<file path="src/rtl/cpu_pkg.sv">
// Shared definitions for the fetch stage: state encodings, instruction width
// and default reset PC.
package cpu_pkg;

    localparam int unsigned INSN_WIDTH       = 8;
    localparam int unsigned DEFAULT_PC_WIDTH = 8;
    localparam logic [DEFAULT_PC_WIDTH-1:0] DEFAULT_RESET_PC = '0;

    typedef enum logic [1:0] {
        StIdle = 2'd0,
        StReq  = 2'd1,
        StDrop = 2'd2
    } fetch_state_e;

endpackage

</file>
<file path="src/rtl/insn_fetch.sv">
// Instruction fetch stage: owns the PC, issues level req/ack reads to imem and
// holds one fetched instruction for the decoder, with stall and redirect.
module insn_fetch
    import cpu_pkg::*;
#(
    parameter int unsigned           PC_WIDTH = DEFAULT_PC_WIDTH,
    parameter logic [PC_WIDTH-1:0]   RESET_PC = PC_WIDTH'(DEFAULT_RESET_PC)
) (
    input  logic                  clk,
    input  logic                  rst,
    output logic                  imem_req,
    output logic [PC_WIDTH-1:0]   imem_addr,
    input  logic [INSN_WIDTH-1:0] imem_rdata,
    input  logic                  imem_ack,
    input  logic                  stall,
    input  logic                  redirect_en,
    input  logic [PC_WIDTH-1:0]   redirect_pc,
    output logic [INSN_WIDTH-1:0] insn,
    output logic                  insn_valid,
    output logic [PC_WIDTH-1:0]   insn_pc
);

    fetch_state_e          state_q, state_d;
    logic [PC_WIDTH-1:0]   pc_q, pc_d;
    logic [PC_WIDTH-1:0]   req_addr_q, req_addr_d;
    logic [INSN_WIDTH-1:0] insn_q, insn_d;
    logic [PC_WIDTH-1:0]   insn_pc_q, insn_pc_d;
    logic                  insn_valid_q, insn_valid_d;
    logic                  consume;

    always_ff @(posedge clk or posedge rst) begin
        if (rst) begin
            state_q      <= StIdle;
            pc_q         <= RESET_PC;
            req_addr_q   <= '0;
            insn_q       <= '0;
            insn_pc_q    <= '0;
            insn_valid_q <= 1'b0;
        end else begin
            state_q      <= state_d;
            pc_q         <= pc_d;
            req_addr_q   <= req_addr_d;
            insn_q       <= insn_d;
            insn_pc_q    <= insn_pc_d;
            insn_valid_q <= insn_valid_d;
        end
    end

    always_comb begin
        state_d      = state_q;
        pc_d         = pc_q;
        req_addr_d   = req_addr_q;
        insn_d       = insn_q;
        insn_pc_d    = insn_pc_q;
        consume      = insn_valid_q & ~stall;
        insn_valid_d = insn_valid_q & ~consume;

        unique case (state_q)
            StIdle: begin
                if (redirect_en) begin
                    pc_d       = redirect_pc;
                    req_addr_d = redirect_pc;
                    state_d    = StReq;
                end else if (!insn_valid_q || consume) begin
                    req_addr_d = pc_q;
                    state_d    = StReq;
                end
            end
            StReq: begin
                if (imem_ack) begin
                    if (redirect_en) begin
                        // Returned data belongs to the old path; reissue at the target.
                        pc_d       = redirect_pc;
                        req_addr_d = redirect_pc;
                    end else begin
                        insn_d       = imem_rdata;
                        insn_pc_d    = req_addr_q;
                        insn_valid_d = 1'b1;
                        pc_d         = pc_q + PC_WIDTH'(1);
                        state_d      = StIdle;
                    end
                end else if (redirect_en) begin
                    // Request cannot be withdrawn under level handshake; wait it out.
                    pc_d    = redirect_pc;
                    state_d = StDrop;
                end
            end
            StDrop: begin
                if (redirect_en) begin
                    pc_d = redirect_pc;
                end
                if (imem_ack) begin
                    req_addr_d = redirect_en ? redirect_pc : pc_q;
                    state_d    = StReq;
                end
            end
            default: begin
                state_d = StIdle;
            end
        endcase

        if (redirect_en) begin
            insn_valid_d = 1'b0;
        end
    end

    assign imem_req   = (state_q == StReq) || (state_q == StDrop);
    assign imem_addr  = req_addr_q;
    assign insn       = insn_q;
    assign insn_valid = insn_valid_q;
    assign insn_pc    = insn_pc_q;

endmodule
</file>
<file path="config.mk">
export PLATFORM = ihp-sg13g2
export DESIGN_NAME = insn_fetch
export DESIGN_NICKNAME = d
export VERILOG_FILES = /design/src/rtl/cpu_pkg.sv /design/src/rtl/insn_fetch.sv
export SDC_FILE = /design/constraint.sdc
export NUM_CORES = 1
export LEC_CHECK = 0
export BUFFER_PORTS_ARGS = -buffer_cell sg13g2_buf_2
export CORE_AREA = 18 18 103 106
export CTS_BUF_LIST = sg13g2_buf_8
export DETAILED_ROUTE_END_ITERATION = 12
export DIE_AREA = 0 0 121 124
export PLACE_DENSITY = 0.69
export SYNTH_ARGS = -nofsm -noshare
export SYNTH_HDL_FRONTEND = slang
export SYNTH_SLANG_ARGS = --single-unit
</file>
<file path="constraint.sdc">
create_clock -name clk -period 2.3 [get_ports clk]
set_input_delay 0.115 -clock clk [delete_from_list [all_inputs] [get_ports clk]]
set_output_delay 0.115 -clock clk [all_outputs]
set_load 0.02 [all_outputs]
</file>
== Word-level counts from Yosys, hierarchy flattened ==
Index checks and enable logic that the tools add are counted.

* Flip-flop bits (word level): 35
* Bits in latches: 0
* Memory bits (writable): 0
* Memory bits (read-only): 0
* Input port bits: 21
* Output and inout bits: 26
* Word-level logic and storage cells: 50
* Memories: 0

* $add $sub $neg: 1
* Multiply operators: 0
* Divide/modulo/power cells: 0
* Magnitude comparators: 0
* Equality and inequality tests: 8
* Shift-type cells: 0
* Muxes and demuxes: 20
* Bitwise operators: 5
* Reductions and logical operators: 10

{| class="wikitable"
|+ Operator list
! cell !! count
|-
| $mux W8 || 8
|-
| $pmux W8 S3 || 1
|-
| $pmux W8 S2 || 1
|-
| $mux W2 || 6
|-
| $ne A3 B3 Y1 const B || 3
|-
| $add A8 B1 Y8 const B || 1
|-
| $ne A2 B2 Y1 const B || 3
|-
| $pmux W2 S3 || 1
|-
| $reduce_and A5 Y1 || 1
|-
| $reduce_and A4 Y1 || 1
|-
| $mux W1 || 3
|-
| $not A1 Y1 || 3
|-
| $reduce_and A3 Y1 || 1
|-
| $reduce_bool A3 Y1 || 1
|-
| $and A1 B1 Y1 || 2
|-
| $eq A2 B1 Y1 const B || 1
|-
| $eq A2 B2 Y1 const B || 1
|-
| $logic_not A2 Y1 || 1
|-
| $logic_or A1 B1 Y1 || 2
|-
| $reduce_bool A2 Y1 || 1
|-
| $reduce_or A2 Y1 || 1
|-
| $logic_not A1 Y1 || 1
|}

== Longest topological paths before layout ==
Gate-level depths: netlist (run 1).

* Depth after elaboration: 7
* Gate-level depth with buffers: 6
* Mapped depth without buffers: 4

== Worst setup path before layout (run 1) ==
Ideal clock, no wire load.

* Kind: register -> register
* Start point: register state_q[0]
* End point: register req_addr_q[4] (netlist: imem_addr[4])
* Setup time: 0.122 ns
* Arrival time: 0.843 ns
* Data required time: 2.178 ns
* Setup slack: 1.335 ns
* Stages on the path, launching flop included: 6
* Path buffers: 1
* Period minus slack after synthesis: 0.965 ns
* Path through: dfrbpq_1 > buf_16 > nor2b_2 > nor2_2 > mux2_1 > mux2_1

* Longest elaborated chain between the ends: 3
* Elaborated cells between the ends (all ways): 10
* Those cells by class: eq/ne: 6; mux: 1; reduce/logical: 3

{| class="wikitable"
|+ RTL lines
! item !! line !! source
|-
| start, declared || insn_fetch.sv:23 || <nowiki>fetch_state_e state_q, state_d;</nowiki>
|-
| start signal, assigned || insn_fetch.sv:33 || <nowiki>state_q <= StIdle;</nowiki>
|-
| start signal, assigned || insn_fetch.sv:40 || <nowiki>state_q <= state_d;</nowiki>
|-
| $eq A2 B1 Y1 (tied with other cells) || insn_fetch.sv:58 || <nowiki>unique case (state_q)</nowiki>
|-
| $ne A2 B2 Y1 (no source line) (tied with other cells) || - ||
|-
| $reduce_and A5 Y1 (no source line) || - ||
|-
| end signal, assigned || insn_fetch.sv:42 || <nowiki>req_addr_q <= req_addr_d;</nowiki>
|-
| end, declared || insn_fetch.sv:25 || <nowiki>logic [PC_WIDTH-1:0] req_addr_q, req_addr_d;</nowiki>
|}

Parallel ways exist; a longest one is shown, timed or not.
A chain may end at the register's enable or synchronous reset.

== Final worst setup path (run 1) ==
* Start point: register state_q[0]
* End point: register insn_q[4] (netlist: insn[4])

* Longest elaborated chain between the ends: 2

{| class="wikitable"
|+ RTL lines
! item !! line !! source
|-
| $eq A2 B1 Y1 || insn_fetch.sv:58 ||
|-
| $reduce_and A3 Y1 (no source line) || - ||
|-
| end signal, assigned || insn_fetch.sv:43 || <nowiki>insn_q <= insn_d;</nowiki>
|-
| end, declared || insn_fetch.sv:26 || <nowiki>logic [INSN_WIDTH-1:0] insn_q, insn_d;</nowiki>
|}

No other way between the ends.

==> metrics.md, run 1 <==
| Metric | Value |
|---|---|
| Cell total after placement | 201 |
| Fin cells | 215 |
| Top-count cell post-synth | dfrbpq_1 |
| Vias in the first global route | 1358 |
| Largest net degree at the start of global routing | 9 |
| Mapped Cells | 151 |
| Fin Clk Skew | 2.973 ps |
| Max cap viols | 0 |
| WHS | 69.13 ps |
| Via/cell ratio | 6.023 |
| Post-CTS Setup Repair Bufs | 0 |
| Synth Warn # | 1 |
| Register area | 0.001715 mm² |
| Core area | 0.007345 mm² |
| Final Cycle Share | 58.30% |
| Synth Area per Inst | 20.97 µm² |
| Hold crit path type | in2reg |
| First-pass GRT wire length | 8604 µm |
| Diodes inserted | 0 |
| Tapcell count | 0 |
| Max Slew Vio Count | 0 |
| Outcome | finished, final reports clean |
| Area share of the largest cell type after synthesis | 54.16% |
| Wire per inst | 25.28 µm |
| Initial Utilization | 43.11% |
| IO Port Bufs | 46 |
| H-tree levels | 3 |
| Grt total ovfl | 0 |
| CP required | 2350 ps |
| Final wirelength | 5436 µm |
| CP max FO | 8 |
| Area leader, netlist | dfrbpq_1 |
| GRT Overall Usage | 5.247% |
| CTS Root Cell | buf_8 |
| Leakage | 252.1 nW |
| Die ar. | 0.01500 mm² |
| Worst slew margin | 78.22% |
| Count of final setup violators | 0 |
| Area of the multi-input gates | 0.001294 mm² |
| RSZ-0062 raised after global routing | false |
| Clock latency on the worst-skew pair | 170 ps |
| Number of failing hold endpoints at the final stage | 0 |
| First drt pass iteration count | 4 |
| PD cells | 649.4 mW/mm² |
| DRC viols | 0 |
| Sequential-to-total area share from yosys stat | 54.16% |
| Post-cts sizing count | 0 |
| Max-fanout violation count | 0 |
| CP Data Arrival Time | 1390 ps |
| Die Width | 121 µm |
| Share of cells above drive strength 1 | 27.44% |
| Bufs on Longest Clock Path | 2 |
| Area contributors post-synth | dfrbpq_1, mux2_1, o21ai_1, a21oi_1, nand2_1 |
| Post-DP HPWL | 4238 µm |
| FILL cells | 397 |
| CP startpoint kind | flop |
| Min Tclk post-route | 1341 ps |
| Num ports | 47 |
| Fmax | 745.8 MHz |
| 1st-iter DRT viols | 73 |
| Synth top cells by count | dfrbpq_1, mux2_1, o21ai_1 |
| Die H | 124 µm |
| Top_reg_cell synth | dfrbpq_1 |
| Fin nets | 233 |
| CP Class | reg2reg |
| CTS Sinks | 35 |
| Setup TNS | 0 ps |
| VDD IR max | 2211 µV |
| CTS Buf Count | 9 |
| Initial antenna violation count | 0 |
| Area grow syn2layout | 18.97% |
| Crit. End Element | flop |
| Hold-fix buffer count after cts | 0 |
| Via count | 1295 |
| Worst-Margin Slew | 546.0 ps |
| Routability cong. | 0.4612 |
| Reg clk slew, reported paths | 30 ps |
| Post-route ant nets | 0 |
| Post-synthesis cell type count | 27 |
| Syn Std Cell Area | 0.003166 mm² |
| # rows | 23 |
| Yosys reg bits | 35 |
| Syn Nets | 172 |
| TritonCTS clock tree | built |
cell usage in the layout, fill, tap and decap left out, drive strengths merged:
master,n
a21oi,9
a221oi,1
a22oi,5
and2,5
and3,2
buf,66
dfrbpq,35
inv,9
mux2,33
nand2,8
nand2b,5
nand3,4
nand3b,2
nand4,3
nor2,3
nor2b,5
nor3,2
nor4,3
o21ai,13
or2,1
xnor2,1
final timing paths:
path / from / end / slack (ps) / depth (start not counted)
min reg2reg: insn_valid / insn_valid / 310 / 2
max reg2reg: state_q[0] / insn[4] / 960 / 6
min in group asynchronous: rst / insn_pc[0] / 230 / 2
min: imem_ack / state_q[1] / 70 / 2
max in group asynchronous: rst / imem_addr[5] / 1600 / 4
max: state_q[0] / insn[4] / 960 / 6
registers in the layout (all words and copies together) (netlist names):
name and count:
insn_valid 1, state_q 2, insn 8, insn_pc 8
imem_addr 8, pc_q 8
stage by stage:
step	cell area, µm²	utilization, %	setup slack (ps)	power [mW]
after CTS	3767	51.28	933.9	2.477
after floorplan	3166	-	1335	1.793
after global placement	3527	48.02	944.0	2.002
final	3767	51.28	959.2	2.446
after global routing	3767	51.28	821.5	2.575
after detailed placement	3527	48.02	927.6	2.008
kinds of logic (layout without fill, tap and decap cells):
kind of cell	Yosys count	after routing	synth area share [%]
compound gates	28	28	8.476
xor+xnor	1	1	0.4585
buf+inv	11	75	4.986
flops	35	35	54.16
mux	33	33	18.91
simple gates	43	43	13.01
routing by layer:
layer	share of wire, %	up-vias	wire length (µm)	track usage [%]
Metal5	0	-	0	0
Metal4	0.31	0	17	0
Metal3	47	8	2553	8.816
Metal2	53	591	2866	12.50
Metal1	-	696	-	-
report_power, final:
part	switching, mW	total (mW)	internal [mW]
clock	0.165	0.458	0.293
sequential	0.118	1.30	1.18
combinational	0.341	0.690	0.349
critical path: stages (launching register included):
cell	delay, ps
dfrbpq_1	200
buf_1	150
nand2b_2	90
nor2_2	110
buf_1	200
buf_1	250
mux2_1	220
area by class of cell:
class	instances	area share, %
inverter	4	0.5780
clock buffer	9	5.636
sequential	35	45.52
timing repair buffer	57	13.20
multi-input combinational	105	34.35
clock inverter	5	0.7225
Note: power is estimated with default switching activity, not from simulation.
==> inputs of run 2 (changes only) <==
- ABC_AREA: not set -> 1
- PLACE_DENSITY: 0.69 -> 0.71
- clock period: 2.3 -> 1.2 ns (I/O delays scaled with it)
==> metrics.md, run 2 <==
| Metric | Value |
|---|---|
| Crit. End Element | flop |
| Outcome | finished, final reports clean |
| Buf+Inv Stages, Crit Path | 2 (-1) |
| Wire per inst | 23.46 µm (-7.2%) |
| Clock latency on the worst-skew pair | 170 ps (about the same) |
| Fin nets | 279 (+20%) |
| Area after DPL | 0.003680 mm² (+4.3%) |
| Worst-Margin Slew | 224.1 ps (-321.9 ps) |
| WHS | 88.80 ps (+19.67 ps) |
| TritonCTS clock tree | built |
| Area grow syn2layout | 27.24% |
| Max-fanout violation count | 0 (unchanged) |
| Area share of the largest cell type after synthesis | 55.01% (+0.85 points) |
| Num ports | 47 (unchanged) |
| Initial antenna violation count | 0 (unchanged) |
| Reg2reg setup slack | 90 ps (-870 ps) |
| Reg2Reg Depth | 9 (+3) |
| Crit path cell chain | inv_2, nand3_1, buf_1, nor3_2, nand3_1, nand2_1, nand2_1, nand2_1, nand2_1 |
| Tapcell count | 0 (unchanged) |
| IO Port Bufs | 46 (unchanged) |
| Die Width | 121 µm (unchanged) |
| Post-DP HPWL | 4765 µm (+12%) |
| Area leader, netlist | dfrbpq_1 |
| Final worst slack | 93.57 ps (-865.6 ps) |
| Top_reg_cell synth | dfrbpq_1 |
| Share of cells above drive strength 1 | 27.97% (+0.53 points) |
| VDD IR max | 8230 µV (+270%) |
| Critical path's top delay family | simple AND/OR/NAND/NOR gates |
| Fin cells | 261 (+21%) |
| Max cap viols | 0 (unchanged) |
| H-tree levels | 3 (unchanged) |
| Synth top cells by count | dfrbpq_1, nand2_1, nor2_1 |
| 1st-iter DRT viols | 97 (+33%) |
| Die H | 124 µm (unchanged) |
| Top-count cell post-synth | dfrbpq_1 |
| Post-route ant nets | 0 (unchanged) |
| Synth Area per Inst | 16.76 µm² (-20%) |
| Number of failing hold endpoints at the final stage | 0 (unchanged) |
| Fin Clk Skew | 3.509 ps (+0.5358 ps) |
| CP max FO | 5 (-3) |
| Syn Nets | 207 (+20%) |
| Via count | 1490 (+15%) |
| Synth Warn # | 1 (unchanged) |
| Fmax | 903.8 MHz (+21%) |
| Final wirelength | 6122 µm (+13%) |
| Max Slew Vio Count | 0 (unchanged) |
| CP max-delay cell | dfrbpq_1 |
| CP most frequent cell | nand2_1 |
| # rows | 23 (unchanged) |
| Via/cell ratio | 5.709 (-5.2%) |
| Min Tclk post-route | 1106 ps (-234.4 ps) |
| GRT Overall Usage | 5.821% (+0.57 points) |
| Hold crit path type | in2reg |
| Worst r2r dst | pc_q[7] |
| WP depth | 9 (+3) |
| First drt pass iteration count | 4 (unchanged) |
| Initial Utilization | 42.44% (-0.67 points) |
| CTS Root Cell | buf_8 |
| Commonest non-fill, non-tap cells in the layout | buf_2, dfrbpq_1, inv_1, nor2_1, nand2_1 |
| Diodes inserted | 0 (unchanged) |
| Syn Std Cell Area | 0.003117 mm² (-1.5%) |
| Count of final setup violators | 0 (unchanged) |
| CP required | 1250 ps (-1100 ps) |
| Hold-fix buffer count after cts | 0 (unchanged) |
| CP startpoint kind | flop |
| CP max stage delay | 230 ps (-20 ps) |
| First-pass GRT wire length | 9626 µm (+12%) |
| Place WS | 59.19 ps (-868.4 ps) |
| Yosys reg bits | 35 (unchanged) |
| Final Cycle Share | 92.20% (+34 points) |
| CTS Sinks | 35 (unchanged) |
| PD cells | 1265 mW/mm² (+95%) |
| Worst Setup SP | state_q[1] |
| CTS Buf Count | 9 (unchanged) |
| Grt total ovfl | 0 (unchanged) |
| Largest net degree at the start of global routing | 9 (unchanged) |
| CP Data Arrival Time | 1160 ps (-230 ps) |
| End point of the critical path | pc_q[7] |
| Routability cong. | 0.4671 (+1.3%) |
| Area contributors post-synth | dfrbpq_1, mux2_1, nand2_1, nor2_1, a21oi_1 |
| Sequential-to-total area share from yosys stat | 55.01% (+0.85 points) |
| Worst R2R Start | state_q[1] |
| Bufs on Longest Clock Path | 2 (unchanged) |
| Mapped Cells | 186 (+23%) |
| DRC viols | 0 (unchanged) |
| FILL cells | 424 (+6.8%) |
| CP Class | reg2reg |
| Vias in the first global route | 1533 (+13%) |
| Worst slew margin | 91.06% (+13 points) |
| Die ar. | 0.01500 mm² (unchanged) |
| Core area | 0.007345 mm² (unchanged) |
| Cell total after placement | 243 (+21%) |
| Final instance area | 0.003966 mm² (+5.3%) |
| Most common cell after layout, fill and taps aside | buf_2 |
| Reg clk slew, reported paths | 30 ps (about the same) |
| Leakage | 235.2 nW (-6.7%) |
| Post-synthesis cell type count | 22 (-19%) |
## run 2: cell types whose count changed after synthesis, sizes merged, moves of 6 or more
cell	before	now
a21oi	9	16
nand2	8	24
nand3	4	10
mux2	33	15
inv	4	22
nor2	3	25
## run 2: power by group
group | total, mW | switching, mW | internal [mW]
logic | 1.54 | 0.857 | 0.682
registers | 2.58 | 0.237 | 2.34
clock network | 0.903 | 0.340 | 0.562
total | 5.02 | 1.43 | 3.58
## run 2: area by class of cell
cell class,count,area (µm²),area share (%)
sequential,35,1715,43.23
multi-input combinational,124,1219,30.74
timing repair buffer,66,665.9,16.79
clock buffer,9,212.3,5.352
inverter,22,127.0,3.202
clock inverter,5,27.22,0.6862
## run 2: worst min path at each step
stage                        startpoint         end  slack (ps)  cells past startpoint
after global routing      imem_rdata[5]     insn[5]          80                      2
after floorplan                   stall  insn_valid         180                      2
after global placement    imem_rdata[6]     insn[6]         250                      2
after detailed placement  imem_rdata[6]     insn[6]         260                      2
final                     imem_rdata[5]     insn[5]          90                      2
after CTS                 imem_rdata[5]     insn[5]          80                      2
## run 2: kinds of logic (layout without fill, tap and decap cells)
kind of cell | count (synthesis) | after routing | synth area share [%]
simple gates | 69 | 69 | 17.64
compound gates | 39 | 39 | 11.81
flops | 35 | 35 | 55.01
buf+inv | 27 | 102 | 6.345
mux | 15 | 15 | 8.732
xor+xnor | 1 | 1 | 0.4657
## run 2: worst register-to-register path, stage delays in order (launching register included)
cell and delay, ps:
dfrbpq_1 230, inv_2 60, nand3_1 120, buf_1 130, nor3_2 110, nand3_1 150
nand2_1 60, nand2_1 50, nand2_1 40, nand2_1 50
## run 2: through the flow
step	utilization [%]	setup TNS (ps)	power [mW]
floorplan	-	0	3.491
global placement	50.00	0	4.044
detailed placement	50.10	0	4.090
CTS	53.36	0	5.014
global route	54.00	-30.27	5.290
finish	54.00	0	5.018
## run 2: what timing repair did
action / CTS / global route
setup endpoints to repair: 0 / 11
gates resized for setup: 0 / 5
setup buffers: 0 / 4
hold endpoints to repair: 0 / 0
## run 2: metal layers
layer / track usage [%] / wire, µm / vias up
Metal5: 0 / 0 / -
Metal4: 0.1225 / 118 / 0
Metal1: - / - / 802
Metal3: 9.158 / 2788 / 27
Metal2: 14.52 / 3215 / 661
==> inputs of run 3 (changes only) <==
==> constraint.sdc (replaced) <==
create_clock -name clk -period 1.2 [get_ports clk]
set_input_delay 0.24 -clock clk [delete_from_list [all_inputs] [get_ports clk]]
set_output_delay 0.24 -clock clk [all_outputs]
set_load 0.02 [all_outputs]
==> metrics.md, run 3 (synthesis results as in run 2) <==
| Metric | Value |
|---|---|
| CTS Root Cell | buf_8 |
| Routability cong. | 0.4593 (-1.7%) |
| # rows | 23 (unchanged) |
| Worst slew margin | 91.39% (+0.32 points) |
| Post-route ant nets | 0 (unchanged) |
| Fin Clk Skew | 2.402 ps (-1.107 ps) |
| Metal3 Usage GRT | 9.231% (+0.073 points) |
| CP Class | reg2reg |
| Bufs on Longest Clock Path | 2 (unchanged) |
| VDD IR max | 7367 µV (-10%) |
| Worst Setup SP | state_q[0] |
| Max-fanout violation count | 0 (unchanged) |
| Clock latency on the worst-skew pair | 170 ps (about the same) |
| Die H | 124 µm (unchanged) |
| Fmax | 921.1 MHz (+1.9%) |
| Worst r2r dst | imem_addr[0] |
| Leakage | 234.0 nW (-0.55%) |
| Most common cell after layout, fill and taps aside | buf_2 |
| CP Data Arrival Time | 1130 ps (-30 ps) |
| FILL cells | 426 (+0.47%) |
| CP startpoint kind | flop |
| Setup TNS | 0 ps (unchanged) |
| Via count | 1497 (+0.47%) |
| Hold crit path type | in2reg |
| CTS Buf Count | 9 (unchanged) |
| Max cap viols | 0 (unchanged) |
| End point of the critical path | imem_addr[0] |
| Reg2reg setup slack | 110 ps (+20 ps) |
| IO Port Bufs | 46 (unchanged) |
| Crit. End Element | flop |
| Area after DPL | 0.003678 mm² (about the same) |
| GR Util Metal2 | 13.88% (-0.64 points) |
| GRT Overall Usage | 5.670% (-0.15 points) |
| Num ports | 47 (unchanged) |
| DRC viols | 0 (unchanged) |
| Reg2Reg Depth | 8 (-1) |
| Gr busiest metal | Metal2 |
| Reg clk slew, reported paths | 30 ps (about the same) |
| TritonCTS clock tree | built |
| Final Cycle Share | 90.47% (-1.7 points) |
| Die ar. | 0.01500 mm² (unchanged) |
| CTS Sinks | 35 (unchanged) |
| Diodes inserted | 0 (unchanged) |
| Commonest non-fill, non-tap cells in the layout | buf_2, dfrbpq_1, nand2_1 |
| Hold-fix buffer count after cts | 0 (unchanged) |
| Final wirelength | 5957 µm (-2.7%) |
| Initial antenna violation count | 0 (unchanged) |
| Grt total ovfl | 0 (unchanged) |
| Core area | 0.007345 mm² (unchanged) |
| CP max FO | 8 (+3) |
| Place WS | 31.60 ps (-27.59 ps) |
| Tapcell count | 0 (unchanged) |
| Metal4 usage | 0% (-0.12 points) |
| CP required | 1250 ps (about the same) |
| Min Tclk post-route | 1086 ps (-20.81 ps) |
| Total power | 4.999 mW (-0.37%) |
| Fin nets | 283 (+1.4%) |
| Worst R2R Start | state_q[0] |
| First drt pass iteration count | 4 (unchanged) |
| PD cells | 1260 mW/mm² (-0.42%) |
| Post-DP HPWL | 4731 µm (-0.72%) |
| Via/cell ratio | 5.649 (-1.0%) |
| Final worst slack | 114.4 ps (+20.81 ps) |
| Number of failing hold endpoints at the final stage | 0 (unchanged) |
| Count of final setup violators | 0 (unchanged) |
| H-tree levels | 3 (unchanged) |
| Worst-Margin Slew | 216.0 ps (-8.126 ps) |
| First-pass GRT wire length | 9288 µm (-3.5%) |
| Die Width | 121 µm (unchanged) |
| Initial Utilization | 42.44% (unchanged) |
| Area grow syn2layout | 27.30% (about the same) |
| Outcome | finished, final reports clean |
| Largest net degree at the start of global routing | 9 (unchanged) |
| Wire per inst | 22.48 µm (-4.2%) |
| Final instance area | 0.003968 mm² (about the same) |
| 1st-iter DRT viols | 110 (+13%) |
| Max Slew Vio Count | 0 (unchanged) |
| Vias in the first global route | 1478 (-3.6%) |
| Share of cells above drive strength 1 | 27.17% (-0.80 points) |
[run 3: cell types whose count changed in the layout (fill, tap and decap cells not counted), sizes merged]
cell and delta:
buf +4
[run 3: report_power, final]
part	internal (mW)	switching, mW
Sequential	2.34	0.226
Clock	0.562	0.319
Combinational	0.690	0.863
Total	3.59	1.41
[run 3: worst min path at each step]
stage                              from          to  slack, ps  cells after the start
final                             stall  insn_valid        260                      3
after floorplan                 pc_q[7]     pc_q[7]        270                      2
after CTS                         stall  insn_valid        250                      3
after global placement          pc_q[7]     pc_q[7]        290                      2
after detailed placement        pc_q[7]     pc_q[7]        290                      2
after global routing      imem_rdata[2]     insn[2]        250                      2
[run 3: stage by stage]
step / utilization (%) / std cells / hold slack, ps
global placement: 50.07 / 248 / 285.2
floorplan: - / 186 / 270.5
global route: 54.03 / 265 / 254.4
finish: 54.03 / 265 / 263.8
detailed placement: 50.07 / 248 / 287.2
CTS: 53.34 / 262 / 254.6
[run 3: final cells by class]
cell class | instances | area [µm²] | share of cell area (%)
sequential | 35 | 1715 | 43.21
clock inverter | 5 | 27.22 | 0.6859
multi-input combinational | 124 | 1216 | 30.64
timing repair buffer | 70 | 671.3 | 16.92
inverter | 22 | 127.0 | 3.201
clock buffer | 9 | 212.3 | 5.350
[run 3: worst max-delay path: stages (launching register included)]
cell	delay, ps
dfrbpq_1	220
inv_1	80
nor2_1	120
inv_2	90
nand2_1	80
buf_1	170
nor2_1	60
a21oi_1	70
a21oi_1	80
[run 3: timing repair]
| item | 4_1_cts | 5_1_grt |
|---|---|---|
| resized for setup | 0 | 6 |
| endpoints found under the setup margin | 0 | 11 |
| setup buffers | 0 | 3 |
[run 3: layer usage]
layer | up-vias | wire (µm)
Metal1 | 810 | -
Metal2 | 659 | 3008
Metal3 | 28 | 2756
Metal4 | 0 | 191
Metal5 | - | 0
